`config.mk`:
```
export PLATFORM = ihp-sg13g2
export DESIGN_NAME = mod_swapchain
export DESIGN_NICKNAME = d
export VERILOG_FILES = /design/src/rtl/mod_swapchain_pkg.sv /design/src/rtl/mod_swapchain_swap_trigger.sv /design/src/rtl/mod_swapchain.sv
export SDC_FILE = /design/constraint.sdc
export NUM_CORES = 1
export LEC_CHECK = 0
export BUFFER_PORTS_ARGS = -buffer_cell sg13g2_buf_2
export CAP_MARGIN = 0
export CORE_ASPECT_RATIO = 1.1
export CORE_MARGIN = 22
export CORE_UTILIZATION = 40
export CTS_CLUSTER_DIAMETER = 120
export DETAILED_ROUTE_END_ITERATION = 8
export GPL_TIMING_DRIVEN = 0
export PLACE_DENSITY_LB_ADDON = 0.2
export SLEW_MARGIN = 20
export SYNTH_ARGS = -nofsm -noshare
export SYNTH_HDL_FRONTEND = slang
export SYNTH_SLANG_ARGS = --single-unit
```
`constraint.sdc`:
```
create_clock -name i_clk -period 1.6 [get_ports i_clk]
set_input_delay 0.24 -clock i_clk [delete_from_list [all_inputs] [get_ports i_clk]]
set_output_delay 0.24 -clock i_clk [all_outputs]
set_load 0.02 [all_outputs]
```
`src/rtl/mod_swapchain_pkg.sv`:
```
// =============================================================================
// mod_swapchain_pkg : shared types, constants and helpers for the segment
// swap controller.                                              Rev 1.0
// =============================================================================
`default_nettype none

package mod_swapchain_pkg;

  typedef enum logic [7:0] {
    TM_SYNC_IDX = 8'h00,
    TM_SYS_TIME = 8'h01,
    TM_GPIO     = 8'h02,
    TM_EXT      = 8'hF0
  } transition_mode_t;

  typedef enum logic [2:0] {
    ST_RUN       = 3'd0,
    ST_WAIT_SYNC = 3'd1,
    ST_WAIT_TIME = 3'd2,
    ST_WAIT_GPIO = 3'd3,
    ST_EXT_RUN   = 3'd4
  } swapchain_state_t;

  localparam logic [15:0] RepInfinite = 16'hFFFF;

  function automatic logic mode_supported(input logic [7:0] mode);
    case (mode)
      TM_SYNC_IDX, TM_SYS_TIME, TM_GPIO: mode_supported = 1'b1;
`ifdef MOD_SWAPCHAIN_EXT_TRANSITION_EN
      TM_EXT:                            mode_supported = 1'b1;
`endif
      default:                           mode_supported = 1'b0;
    endcase
  endfunction

  // EXT requests make their first swap on a loop boundary, like SYNC_IDX.
  function automatic swapchain_state_t wait_state(input logic [7:0] mode);
    case (mode)
      TM_SYS_TIME: wait_state = ST_WAIT_TIME;
      TM_GPIO:     wait_state = ST_WAIT_GPIO;
      default:     wait_state = ST_WAIT_SYNC;
    endcase
  endfunction

endpackage

`default_nettype wire

```
`src/rtl/mod_swapchain_swap_trigger.sv`:
```
// =============================================================================
// mod_swapchain_swap_trigger : per-mode swap trigger evaluation with GPIO edge
// detection and absolute-time compare.                          Rev 1.0
// =============================================================================
`default_nettype none

module mod_swapchain_swap_trigger
  import mod_swapchain_pkg::*;
(
  input  logic        i_clk,
  input  logic        i_rst_n,
  input  logic [2:0]  i_state,
  input  logic        i_stop,
  input  logic        i_loop_end,
  input  logic [63:0] i_sys_time,
  input  logic [63:0] i_value,
  input  logic [3:0]  i_gpio_in,
  output logic        o_trigger
);

  logic [3:0] r_gpio_d;
  logic       w_time_reached;
  logic       w_gpio_rise;

  // Free-running delay so only edges that occur while waiting are seen.
  always_ff @(posedge i_clk or negedge i_rst_n) begin
    if (!i_rst_n) begin
      r_gpio_d <= 4'b0000;
    end else begin
      r_gpio_d <= i_gpio_in;
    end
  end

  assign w_time_reached = (i_sys_time >= i_value);
  assign w_gpio_rise    = i_gpio_in[i_value[1:0]] & ~r_gpio_d[i_value[1:0]];

  always_comb begin
    o_trigger = 1'b0;
    case (swapchain_state_t'(i_state))
      ST_WAIT_SYNC: o_trigger = i_loop_end | i_stop;
      ST_WAIT_TIME: o_trigger = w_time_reached;
      ST_WAIT_GPIO: o_trigger = w_gpio_rise;
      default:      o_trigger = 1'b0;
    endcase
  end

endmodule

`default_nettype wire

```
`src/rtl/mod_swapchain.sv`:
```
// =============================================================================
// mod_swapchain : active-segment swap FSM and repetition counter for the
// modulation/STM paths. Option macro: MOD_SWAPCHAIN_EXT_TRANSITION_EN. Rev 1.0
// =============================================================================
`default_nettype none

module mod_swapchain
  import mod_swapchain_pkg::*;
#(
  parameter  int NUM_SEGMENT = 2,
  localparam int SEG_W       = $clog2(NUM_SEGMENT)
) (
  input  logic             i_clk,
  input  logic             i_rst_n,
  input  logic             i_update_settings,
  input  logic [SEG_W-1:0] i_req_rd_segment,
  input  logic [15:0]      i_rep,
  input  logic [7:0]       i_transition_mode,
  input  logic [63:0]      i_transition_value,
  input  logic [63:0]      i_sys_time,
  input  logic [3:0]       i_gpio_in,
  input  logic             i_loop_end,
  output logic [SEG_W-1:0] o_segment,
  output logic             o_swap,
  output logic             o_stop,
  output logic             o_req_err
);

  swapchain_state_t r_state, w_state_nxt;
  logic [SEG_W-1:0] r_pend_seg, w_pend_seg_nxt;
  logic [15:0]      r_pend_rep, w_pend_rep_nxt;
  logic [63:0]      r_pend_value, w_pend_value_nxt;
  logic [15:0]      r_rep, w_rep_nxt;
  logic [15:0]      r_loop_cnt, w_cnt_nxt;
  logic [SEG_W-1:0] r_segment, w_seg_nxt;
  logic             r_swap, w_swap_nxt;
  logic             r_stop, w_stop_nxt;
  logic             r_req_err, w_req_err_nxt;
  logic             w_accept;
  logic             w_trigger;
  logic             w_req_ext;
  logic             w_ext_run;
  logic             w_pend_ext;
  logic             w_pend_ext_nxt;

`ifdef MOD_SWAPCHAIN_EXT_TRANSITION_EN
  logic r_pend_ext;

  always_ff @(posedge i_clk or negedge i_rst_n) begin
    if (!i_rst_n) begin
      r_pend_ext <= 1'b0;
    end else begin
      r_pend_ext <= w_pend_ext_nxt;
    end
  end

  assign w_pend_ext = r_pend_ext;
  assign w_req_ext  = (i_transition_mode == TM_EXT);
  assign w_ext_run  = (r_state == ST_EXT_RUN);
`else
  assign w_pend_ext = 1'b0;
  assign w_req_ext  = 1'b0;
  assign w_ext_run  = 1'b0;
`endif

  assign w_accept      = i_update_settings & mode_supported(i_transition_mode);
  assign w_req_err_nxt = i_update_settings & ~mode_supported(i_transition_mode);

  mod_swapchain_swap_trigger u_trigger (
    .i_clk      (i_clk),
    .i_rst_n    (i_rst_n),
    .i_state    (r_state),
    .i_stop     (r_stop),
    .i_loop_end (i_loop_end),
    .i_sys_time (i_sys_time),
    .i_value    (r_pend_value),
    .i_gpio_in  (i_gpio_in),
    .o_trigger  (w_trigger)
  );

  always_ff @(posedge i_clk or negedge i_rst_n) begin
    if (!i_rst_n) begin
      r_state      <= ST_RUN;
      r_pend_seg   <= '0;
      r_pend_rep   <= RepInfinite;
      r_pend_value <= 64'd0;
      r_rep        <= RepInfinite;
      r_loop_cnt   <= 16'd0;
      r_segment    <= '0;
      r_swap       <= 1'b0;
      r_stop       <= 1'b0;
      r_req_err    <= 1'b0;
    end else begin
      r_state      <= w_state_nxt;
      r_pend_seg   <= w_pend_seg_nxt;
      r_pend_rep   <= w_pend_rep_nxt;
      r_pend_value <= w_pend_value_nxt;
      r_rep        <= w_rep_nxt;
      r_loop_cnt   <= w_cnt_nxt;
      r_segment    <= w_seg_nxt;
      r_swap       <= w_swap_nxt;
      r_stop       <= w_stop_nxt;
      r_req_err    <= w_req_err_nxt;
    end
  end

  always_comb begin
    w_state_nxt      = r_state;
    w_pend_seg_nxt   = r_pend_seg;
    w_pend_rep_nxt   = r_pend_rep;
    w_pend_value_nxt = r_pend_value;
    w_pend_ext_nxt   = w_pend_ext;
    w_rep_nxt        = r_rep;
    w_cnt_nxt        = r_loop_cnt;
    w_seg_nxt        = r_segment;
    w_swap_nxt       = 1'b0;
    w_stop_nxt       = r_stop;

    // The running segment keeps counting in every state, including waits.
    if (i_loop_end && (r_rep != RepInfinite)) begin
      if (r_loop_cnt != r_rep) begin
        w_cnt_nxt = r_loop_cnt + 16'd1;
      end else if (w_ext_run) begin
        w_seg_nxt  = ~r_segment;
        w_swap_nxt = 1'b1;
        w_cnt_nxt  = 16'd0;
      end else begin
        w_stop_nxt = 1'b1;
      end
    end

    if (w_accept) begin
      if ((i_req_rd_segment == r_segment) && !w_req_ext) begin
        w_rep_nxt   = i_rep;
        w_cnt_nxt   = 16'd0;
        w_stop_nxt  = 1'b0;
        w_seg_nxt   = r_segment;
        w_swap_nxt  = 1'b0;
        w_state_nxt = ST_RUN;
      end else begin
        w_pend_seg_nxt   = i_req_rd_segment;
        w_pend_rep_nxt   = i_rep;
        w_pend_value_nxt = i_transition_value;
        w_pend_ext_nxt   = w_req_ext;
        w_state_nxt      = wait_state(i_transition_mode);
      end
    end else if (w_trigger) begin
      w_seg_nxt   = r_pend_seg;
      w_swap_nxt  = 1'b1;
      w_rep_nxt   = r_pend_rep;
      w_cnt_nxt   = 16'd0;
      w_stop_nxt  = 1'b0;
      w_state_nxt = w_pend_ext ? ST_EXT_RUN : ST_RUN;
    end
  end

  assign o_segment = r_segment;
  assign o_swap    = r_swap;
  assign o_stop    = r_stop;
  assign o_req_err = r_req_err;

endmodule

`default_nettype wire

```
==> results.md, run 1 <==
- All-layer global routing usage: under 10%
- Well Taps: 0
- Via Count: around 5700
- # H-tree levels: 5
- CP endpoint kind: flop
- Most frequent cells in the layout: buf_2, dfrbpq_1, mux2_1
- Pre-CTS setup slack: -0.874 ns
- Worst-margin pin slew: 0.420 ns
- Status: finished, violations left
- Area Growth Syn to Fin: 33.1%
- Cell variety after synth: 32
- Synth warnings: 1
- Die area: 47000 um2
- CTS tree: done
- Flops & latches, synth: between 100 and 150
- RSZ-0062 raised after global routing: true
- ANT nets after route: 0
- Post-Syn Instances: ~670
- Initial antenna violation count: 0
- Clock Skews: a little over 0.009 ns
- Synth Cell Area: 11900 um2
- Final setup viols: 35
- Worst Hold Path Cells: 2
- Most used DFF post-synth: dfrbpq_1
- Vias in the first global route: 6044
- PD cells: 685 nW/um2
- Remaining DRCs: 0
- FMAX: approximately 540 MHz
- Hold WS: ~0.021 ns
- Startpoint types: flop
- Crit path kind: flop to flop
- Most common cell after layout, fill and taps aside: buf_2
- Largest net degree at the start of global routing: 17
- I/O Buffers: roughly 160
- Max-cap violations: 0
- First-pass GRT wire length: between 40000 and 50000 um
- Ant diodes: 0
- Flop2flop setup slack: -0.25 ns
- Initial DRC Count: about 260
- Final worst slack: -0.248 ns
- Row Count: between 40 and 50
- Worst skew pair latency: roughly 0.37 ns
- Arr. time, crit path: 2.10 ns
- Critical path required time: ~1.9 ns
- Dpl hpwl: between 20000 and 25000 um
- Synth Area per Inst: about 18 um2
- Max Slew Vio Count: 0
- Total grt overflow: 0
- Longest Clk Path Bufs: 3
- IO Pins: about 170
- Worst min path class: input port to flop
- DRT Pass-1 Iters: 4
- Die width: 209 um
- Share of cells above drive strength 1: between 20 and 30%
- Leakage: around 0.95 uW
- Final hold violations: 0
- Slew headroom: 83.3%
- Via density per instance: roughly 6
- Final Cycle Share: 115%
- Clk root buf: buf_8
- WL final: roughly 28000 um
- Clk pin slew, worst setup/hold paths: approximately 0.020 ns
- Post-synthesis sequential area ratio: 50.5%
- Failing checks: max-fanout violations, negative setup slack
- Max-fanout violation count: 1
- RD Place Congestion: around 0.53
- Worst VDD drop: 0.00657 V
- Per-cell routed wire length: 29.4 um
- Post-synth net total: approximately 830
- Worst Path Max Fanout: 8
- Min Tclk post-route: around 1.8 ns
- Die H: around 230 um
- Total CTS buffers: 49
- Clock sink count: roughly 120
- Post-layout util: a little over half
- Starting Density: around two fifths
- Nets: about 1100
- Reg2Reg Depth: 12
- Core ar.: 29200 um2
report_power, final:
part | internal [uW] | switching [uW]
logic | 892 | 635
clock network | 2970 | 1170
registers | 4910 | 297
total | 8770 | 2100
cell families after synthesis:
group           synth area share [%]
compound gates                  9.69
mux                             11.0
buf+inv                         3.86
flops                           50.5
simple gates                    19.0
xor+xnor                        5.96
critical path, cell delays in order, from the launching register on:
cell and delay, ns:
dfrbpq_2 0.21, nor2b_1 0.09, nor4_1 0.18, and4_1 0.24
and4_1 0.19, and4_1 0.15, a221oi_1 0.07, buf_2 0.11
a21oi_2 0.08, buf_8 0.11, buf_16 0.07, buf_16 0.07
mux2_1 0.14
final cells by class:
type,count,area (um2)
repair buffers,238,2330
clock buffers,49,1500
flip-flops and latches,123,6040
multi-input cells,484,5510
inverters,38,207
plain buffers,21,265
fillers,1584,13300
clock inverters,5,27.2
through the flow:
| stage | power [uW] | cells | TNS (ns) | cell area [um2] |
|---|---|---|---|---|
| 2_1_floorplan | 6130 | 666 | 0 | 11900 |
| 3_3_place_gp | 6580 | 830 | -92.06 | 13400 |
| 3_5_place_dp | 6610 | 869 | -57.14 | 13700 |
| 4_1_cts | 10900 | 941 | -8.49 | 15600 |
| 5_1_grt | 11300 | 958 | -12.84 | 15900 |
| 6_report | 10900 | 958 | -7.18 | 15900 |
registers in the layout, indices dropped and copies added, names as in the netlist:
| signal | count |
|---|---|
| o_req_err | 1 |
| o_segment | 1 |
| o_stop | 1 |
| o_swap | 1 |
| r_loop_cnt | 16 |
| r_pend_rep | 16 |
| r_pend_seg | 1 |
| r_pend_value | 64 |
| r_rep | 16 |
| r_state | 2 |
| u_trigger.r_gpio_d | 4 |
layer usage:
layer   share of wire [%]  routed length, um  global-route usage, %
Metal5                  0                  0                      0
Metal4                1.9                521                      0
Metal3                 47              13200                   13.5
Metal2                 51              14400                   18.8
synthesized netlist by cell type, types with 13 or more instances:
library cell	count	area share [%]
a221oi_1	14	1.7
xor2_1	39	4.7
nor4_1	23	2.1
buf_1	16	0.97
nand2b_1	28	2.1
a21oi_1	27	2.1
o21ai_1	62	4.7
nand4_1	13	1.2
mux2_1	70	11
nor2_1	43	2.6
nand2_1	48	2.9
inv_1	38	1.7
dfrbpq_1	123	51
nor2b_1	46	3.5
nor3_1	14	1.1
timing repair:
item                                   in CTS  in global routing
setup endpoints to repair                  92                 74
gates resized for setup                    25                 17
pin swaps                                  18                 17
endpoints found under the hold margin       9                  4
setup buffers                               9                 14
hold buffers                                9                  4
path summary, 6_finish.rpt:
kind | from | end
setup reg to reg | r_pend_value[63] | r_rep[9]
max in group asynchronous | i_rst_n | r_pend_rep[4]
setup / recovery | r_pend_value[63] | r_rep[9]
hold reg to reg | r_pend_rep[4] | r_pend_rep[4]
min in group asynchronous | i_rst_n | r_rep[0]
hold / removal | i_rep[0] | r_pend_rep[0]
(Power assumes the default switching activity.)
==> run 2, diff against run 1 <==
--- a/config.mk
+++ b/config.mk
@@ -9,7 +9,7 @@
 export CAP_MARGIN = 0
 export CORE_ASPECT_RATIO = 1.1
 export CORE_MARGIN = 22
-export CORE_UTILIZATION = 40
+export CORE_UTILIZATION = 50
 export CTS_CLUSTER_DIAMETER = 120
 export DETAILED_ROUTE_END_ITERATION = 8
 export GPL_TIMING_DRIVEN = 0
==> results.md, run 2 (same netlist as run 1, synthesis figures left out) <==
- Final hold violations: 0 (unchanged)
- Critical path, cell by cell: xor2_1, nor4_1, nand4_1, buf_1, nor2b_1, and4_1, a221oi_1, a21oi_2, buf_8, buf_16, buf_16, mux2_1
- I/O Buffers: 164 (unchanged)
- FMAX: 546 MHz (+0.87%)
- Worst skew pair latency: 0.36 ns (about the same)
- RD Place Congestion: 0.577 (+9.5%)
- DRT Pass-1 Iters: 4 (unchanged)
- PD cells: 689 nW/um2 (+0.56%)
- Min Tclk post-route: 1.83 ns (-0.0160 ns)
- Initial DRC Count: 253 (-4.2%)
- Status: finished, violations left
- Fill cell count: 1076 (-32%)
- Via density per instance: 6.19 (+4.7%)
- Total CTS buffers: 49 (unchanged)
- Die width: 191 um (-8.3%)
- Switching share of power: 19.5% (+0.15 points)
- Multi-input gate area: 5520 um2 (+0.26%)
- Clock group share of total power: 37.8% (-0.3 points)
- Die H: 206 um (-8.5%)
- Pre-CTS setup slack: -0.822 ns (+0.0520 ns)
- Final worst slack: -0.232 ns (+0.0160 ns)
- Via Count: 5901 (+4.2%)
- Area Growth Syn to Fin: 32.6%
- WL final: 28100 um (-0.18%)
- Share of cells above drive strength 1: 27.7% (+0.43 points)
- Sequential share of power: 47.8% (about the same)
- Final Cycle Share: 114% (-1.0 points)
- Per-cell routed wire length: 29.4 um (+0.23%)
- Startpoint types: flop
- Leakage: 0.601 uW (-37%)
- ANT nets after route: 0 (unchanged)
- Worst VDD drop: 0.00793 V (+21%)
- CP endpoint kind: flop
- Most frequent cells in the layout: buf_2, dfrbpq_1, mux2_1
- Nets: 1112 (-0.36%)
- Dpl hpwl: 22400 um (+0.52%)
- Longest Clk Path Bufs: 3 (unchanged)
- Sw Pwr: 2120 uW (+0.99%)
- Most common cell after layout, fill and taps aside: buf_2
- Crit path kind: flop to flop
- Ant diodes: 0 (unchanged)
- CP bufs+invs: 4 (unchanged)
- Metal4 wire len: 800 um (+54%)
- Largest net degree at the start of global routing: 17 (unchanged)
- Starting Density: 51.2% (+10 points)
- Slew headroom: 82.2% (-1.0 points)
- Clock Skews: 0.00672 ns (-0.00253 ns)
- Clk root buf: buf_8
- Largest register FFs: 64 (unchanged)
- Max-fanout violation count: 1 (unchanged)
- # H-tree levels: 5 (unchanged)
- Final instance area: 15800 um2 (-0.35%)
- RSZ-0062 raised after global routing: true
- Largest Register: r_pend_value
- Int Pwr: 8770 uW (about the same)
- Worst-margin pin slew: 0.446 ns (+0.0262 ns)
- Remaining DRCs: 0 (unchanged)
- Well Taps: 0 (unchanged)
- Logic pwr share: 14.3% (+0.3 points)
- Total grt overflow: 0 (unchanged)
- All-layer global routing usage: 9.44% (+1.5 points)
- Clock sink count: 123 (unchanged)
- CP max stage cell: nor4_1
- Row Count: 42 (-11%)
- Final total power: 10900 uW (+0.21%)
- Core ar.: 23300 um2 (-20%)
- First-pass GRT wire length: 42200 um (+1.5%)
- Failing checks: max-fanout violations, negative setup slack
- Initial antenna violation count: 0 (unchanged)
- Most used cell along the critical path: buf_16
- Metal2 WL: 14700 um (+2.5%)
- CP max stage delay: 0.23 ns (about the same)
- Worst min path class: input port to flop
- Worst Path Max Fanout: 8 (unchanged)
- CTS tree: done
- Routed wl Metal3: 12500 um (-5.2%)
- Clk pin slew, worst setup/hold paths: 0.02 ns (about the same)
- Vias in the first global route: 6092 (+0.79%)
- Delay-heaviest family, CP: simple AND/OR/NAND/NOR gates
- Seq. cell area: 6040 um2 (about the same)
- Max-cap violations: 0 (unchanged)
- Placed inst area: 13700 um2 (unchanged)
- Critical path required time: 1.84 ns (about the same)
- Arr. time, crit path: 2.07 ns (-0.03 ns)
- Final setup viols: 36 (+2.9%)
- Die area: 39400 um2 (-16%)
- Max Slew Vio Count: 0 (unchanged)
- IO Pins: 165 (unchanged)
- Hold WS: 0.0268 ns (+0.00537 ns)
run 2: cell types whose count changed in the layout (fill, tap and decap cells not counted), sizes merged:
cell and delta:
dlygate4sd3 -6, buf +2
run 2: cell type report:
cell class,instances,area share [%]
flip-flops and latches,123,38.2
multi-input cells,484,34.9
repair buffers,235,14.4
clock buffers,49,9.51
plain buffers,20,1.53
inverters,38,1.31
clock inverters,5,0.172
run 2: per-stage QoR:
stage               setup TNS (ns)  utilization [%]  std cells
global placement            -75.93             57.5        830
CTS                          -7.54             66.8        939
detailed placement          -50.87             58.7        869
floorplan                        0                -        666
global route                -11.73             67.8        954
finish                       -7.11             67.8        954
run 2: power by group through the flow:
stage	Combinational (uW)	Sequential [uW]	Clock (uW)
2_1_floorplan	977	5150	0
3_3_place_gp	1320	5230	0
3_5_place_dp	1390	5230	0
4_1_cts	1490	5210	4140
5_1_grt	1700	5260	4290
6_report	1560	5210	4120
run 2: worst paths after layout:
path                                  start         endpoint  slack (ns)  depth (start not counted)
setup / recovery           r_pend_value[40]         r_rep[6]       -0.23                         12
hold reg to reg               r_pend_rep[4]    r_pend_rep[4]        0.31                          2
max in group asynchronous           i_rst_n  r_pend_value[2]        0.51                          5
hold / removal                     i_rep[3]    r_pend_rep[3]        0.03                          2
min in group asynchronous           i_rst_n         r_rep[2]        0.43                          3
setup reg to reg           r_pend_value[40]         r_rep[6]       -0.23                         12
run 2: layer usage:
layer	part of all wire (%)	track usage [%]	vias up
Metal5	0	0	-
Metal4	2.8	0.182	0
Metal3	45	15.1	141
Metal2	53	23.4	2757
Metal1	-	-	3003
run 2: repair_timing:
action / in CTS / in global routing
gates resized for setup: 33 / 21
setup endpoints to repair: 88 / 58
setup buffers: 12 / 14
pin swaps: 20 / 20
hold endpoints to repair: 4 / 3
hold buffers: 4 / 3
==> run 3, diff against run 2 <==
--- a/config.mk
+++ b/config.mk
@@ -14,6 +14,7 @@
 export DETAILED_ROUTE_END_ITERATION = 8
 export GPL_TIMING_DRIVEN = 0
 export PLACE_DENSITY_LB_ADDON = 0.2
+export SKIP_LAST_GASP = 1
 export SLEW_MARGIN = 20
 export SYNTH_ARGS = -nofsm -noshare
 export SYNTH_HDL_FRONTEND = slang
==> results.md, run 3 (same netlist as run 1, synthesis figures left out) <==
- # H-tree levels: 5 (unchanged)
- Clk pin slew, worst setup/hold paths: 0.02 ns (about the same)
- Max-cap violations: 0 (unchanged)
- Arr. time, crit path: 2.07 ns (about the same)
- Final instance area: 15800 um2 (about the same)
- All-layer global routing usage: 9.44% (unchanged)
- I/O Buffers: 164 (unchanged)
- Dpl hpwl: 22400 um (unchanged)
- FMAX: 545 MHz (-0.22%)
- Clk root buf: buf_8
- Critical path, cell by cell: xor2_1, nor4_1, nand4_1, buf_1, nor2b_1, and4_1, a221oi_1, a21oi_2, buf_8, buf_16, buf_16, mux2_1
- Share of cells above drive strength 1: 27.6% (-0.10 points)
- Worst VDD drop: 0.00792 V (about the same)
- RSZ-0062 raised after global routing: true
- Worst-margin pin slew: 0.441 ns (-0.00498 ns)
- Failing checks: max-fanout violations, negative setup slack
- Largest net degree at the start of global routing: 17 (unchanged)
- Remaining DRCs: 0 (unchanged)
- Well Taps: 0 (unchanged)
- Final Cycle Share: 115% (+0.26 points)
- Most common cell after layout, fill and taps aside: buf_2
- CP endpoint kind: flop
- CTS tree: done
- RD Place Congestion: 0.577 (unchanged)
- Longest Clk Path Bufs: 3 (unchanged)
- Via density per instance: 6.17 (-0.25%)
- Via Count: 5886 (-0.25%)
- Worst skew pair latency: 0.36 ns (about the same)
- Area Growth Syn to Fin: 32.6% (about the same)
- Initial DRC Count: 254 (+0.40%)
- Clock Skews: 0.00354 ns (-0.00318 ns)
- Crit path kind: flop to flop
- Final total power: 10900 uW (about the same)
- Nets: 1112 (unchanged)
- Largest Register: r_pend_value
- Max Slew Vio Count: 0 (unchanged)
- Total grt overflow: 0 (unchanged)
- Hold WS: 0.0298 ns (+0.00296 ns)
- Vias in the first global route: 6092 (unchanged)
- ANT nets after route: 0 (unchanged)
- First-pass GRT wire length: 42200 um (unchanged)
- Most frequent cells in the layout: buf_2, dfrbpq_1, mux2_1
- Setup TNS: -7.14 ns (-0.0227 ns)
- Die area: 39400 um2 (unchanged)
- Starting Density: 51.2% (unchanged)
- Final worst slack: -0.236 ns (-0.00409 ns)
- Slew headroom: 82.4% (+0.20 points)
- Row Count: 42 (unchanged)
- Worst min path class: input port to flop
- Die H: 206 um (unchanged)
- Post-layout util: 67.8% (about the same)
- Fill cell count: 1079 (+0.28%)
- Worst Path Max Fanout: 8 (unchanged)
- DRT Pass-1 Iters: 4 (unchanged)
- CP max stage cell: nor4_1
- PD cells: 689 nW/um2 (about the same)
- Placed inst area: 13700 um2 (unchanged)
- Startpoint types: flop
- Largest register FFs: 64 (unchanged)
- Most used cell along the critical path: buf_16
- CP max stage delay: 0.23 ns (about the same)
- Critical path required time: 1.84 ns (about the same)
- Min Tclk post-route: 1.84 ns (+0.00409 ns)
- Final hold violations: 0 (unchanged)
- Core ar.: 23300 um2 (unchanged)
- Total CTS buffers: 49 (unchanged)
- Die width: 191 um (unchanged)
- Leakage: 0.600 uW (about the same)
- Ant diodes: 0 (unchanged)
- Per-cell routed wire length: 29.4 um (about the same)
- WL final: 28100 um (about the same)
- Final setup viols: 36 (unchanged)
- Clock sink count: 123 (unchanged)
- Max-fanout violation count: 1 (unchanged)
- IO Pins: 165 (unchanged)
- Initial antenna violation count: 0 (unchanged)
- Status: finished, violations left
==> run 3: cell count changes in the layout (fill, tap and decap cells not counted) <==
cell	before	now
buf_1	64	65
buf_2	170	169
==> run 3: worst max-delay path: cells and delay by family (launching register included) <==
| kind | cells | cell delay, ns |
|---|---|---|
| AND/OR/NAND/NOR | 4 | 0.64 |
| buffers and inverters | 4 | 0.36 |
| AO/OA/AOI/OAI | 2 | 0.24 |
| flip-flops | 1 | 0.20 |
| multiplexers | 1 | 0.15 |
| XOR/XNOR | 1 | 0.12 |
==> run 3: per-layer routing <==
metal | up-vias | track usage, % | wire [um]
Metal5 | - | 0 | 45
Metal4 | 5 | 0.182 | 857
Metal3 | 139 | 15.1 | 12500
Metal2 | 2740 | 23.4 | 14700
Metal1 | 3002 | - | -
==> run 3: final cells by class <==
class,count,area (um2),area share [%]
multi-input cells,484,5520,34.9
inverters,38,207,1.31
clock inverters,5,27.2,0.172
repair buffers,235,2280,14.4
clock buffers,49,1500,9.51
flip-flops and latches,123,6040,38.2
plain buffers,20,241,1.53
==> run 3: timing repair <==
item,in CTS,in global routing
setup buffers,12,14
endpoints found under the hold margin,4,3
resized for setup,32,21
pin swaps,20,20
endpoints found under the setup margin,88,58
hold buffers,4,3
==> run 3: power breakdown <==
part / switching (uW) / internal, uW
logic: 664 / 897
registers: 303 / 4910
clock network: 1160 / 2960
==> run 3: path summary, 6_finish.rpt <==
path,start,endpoint,slack (ns),cells past startpoint
hold / removal,i_rep[14],r_pend_rep[14],0.03,2
hold reg to reg,r_pend_rep[4],r_pend_rep[4],0.31,2
max in group asynchronous,i_rst_n,r_pend_value[2],0.49,5
min in group asynchronous,i_rst_n,r_rep[15],0.45,3
setup / recovery,r_pend_value[40],r_rep[6],-0.24,12
setup reg to reg,r_pend_value[40],r_rep[6],-0.24,12
==> run 3: through the flow <==
step,setup WS [ns],std cells
after global placement,-0.409,830
after floorplan,0.00183,666
after detailed placement,-0.822,869
after global routing,-0.363,954
after CTS,-0.256,939
final,-0.236,954
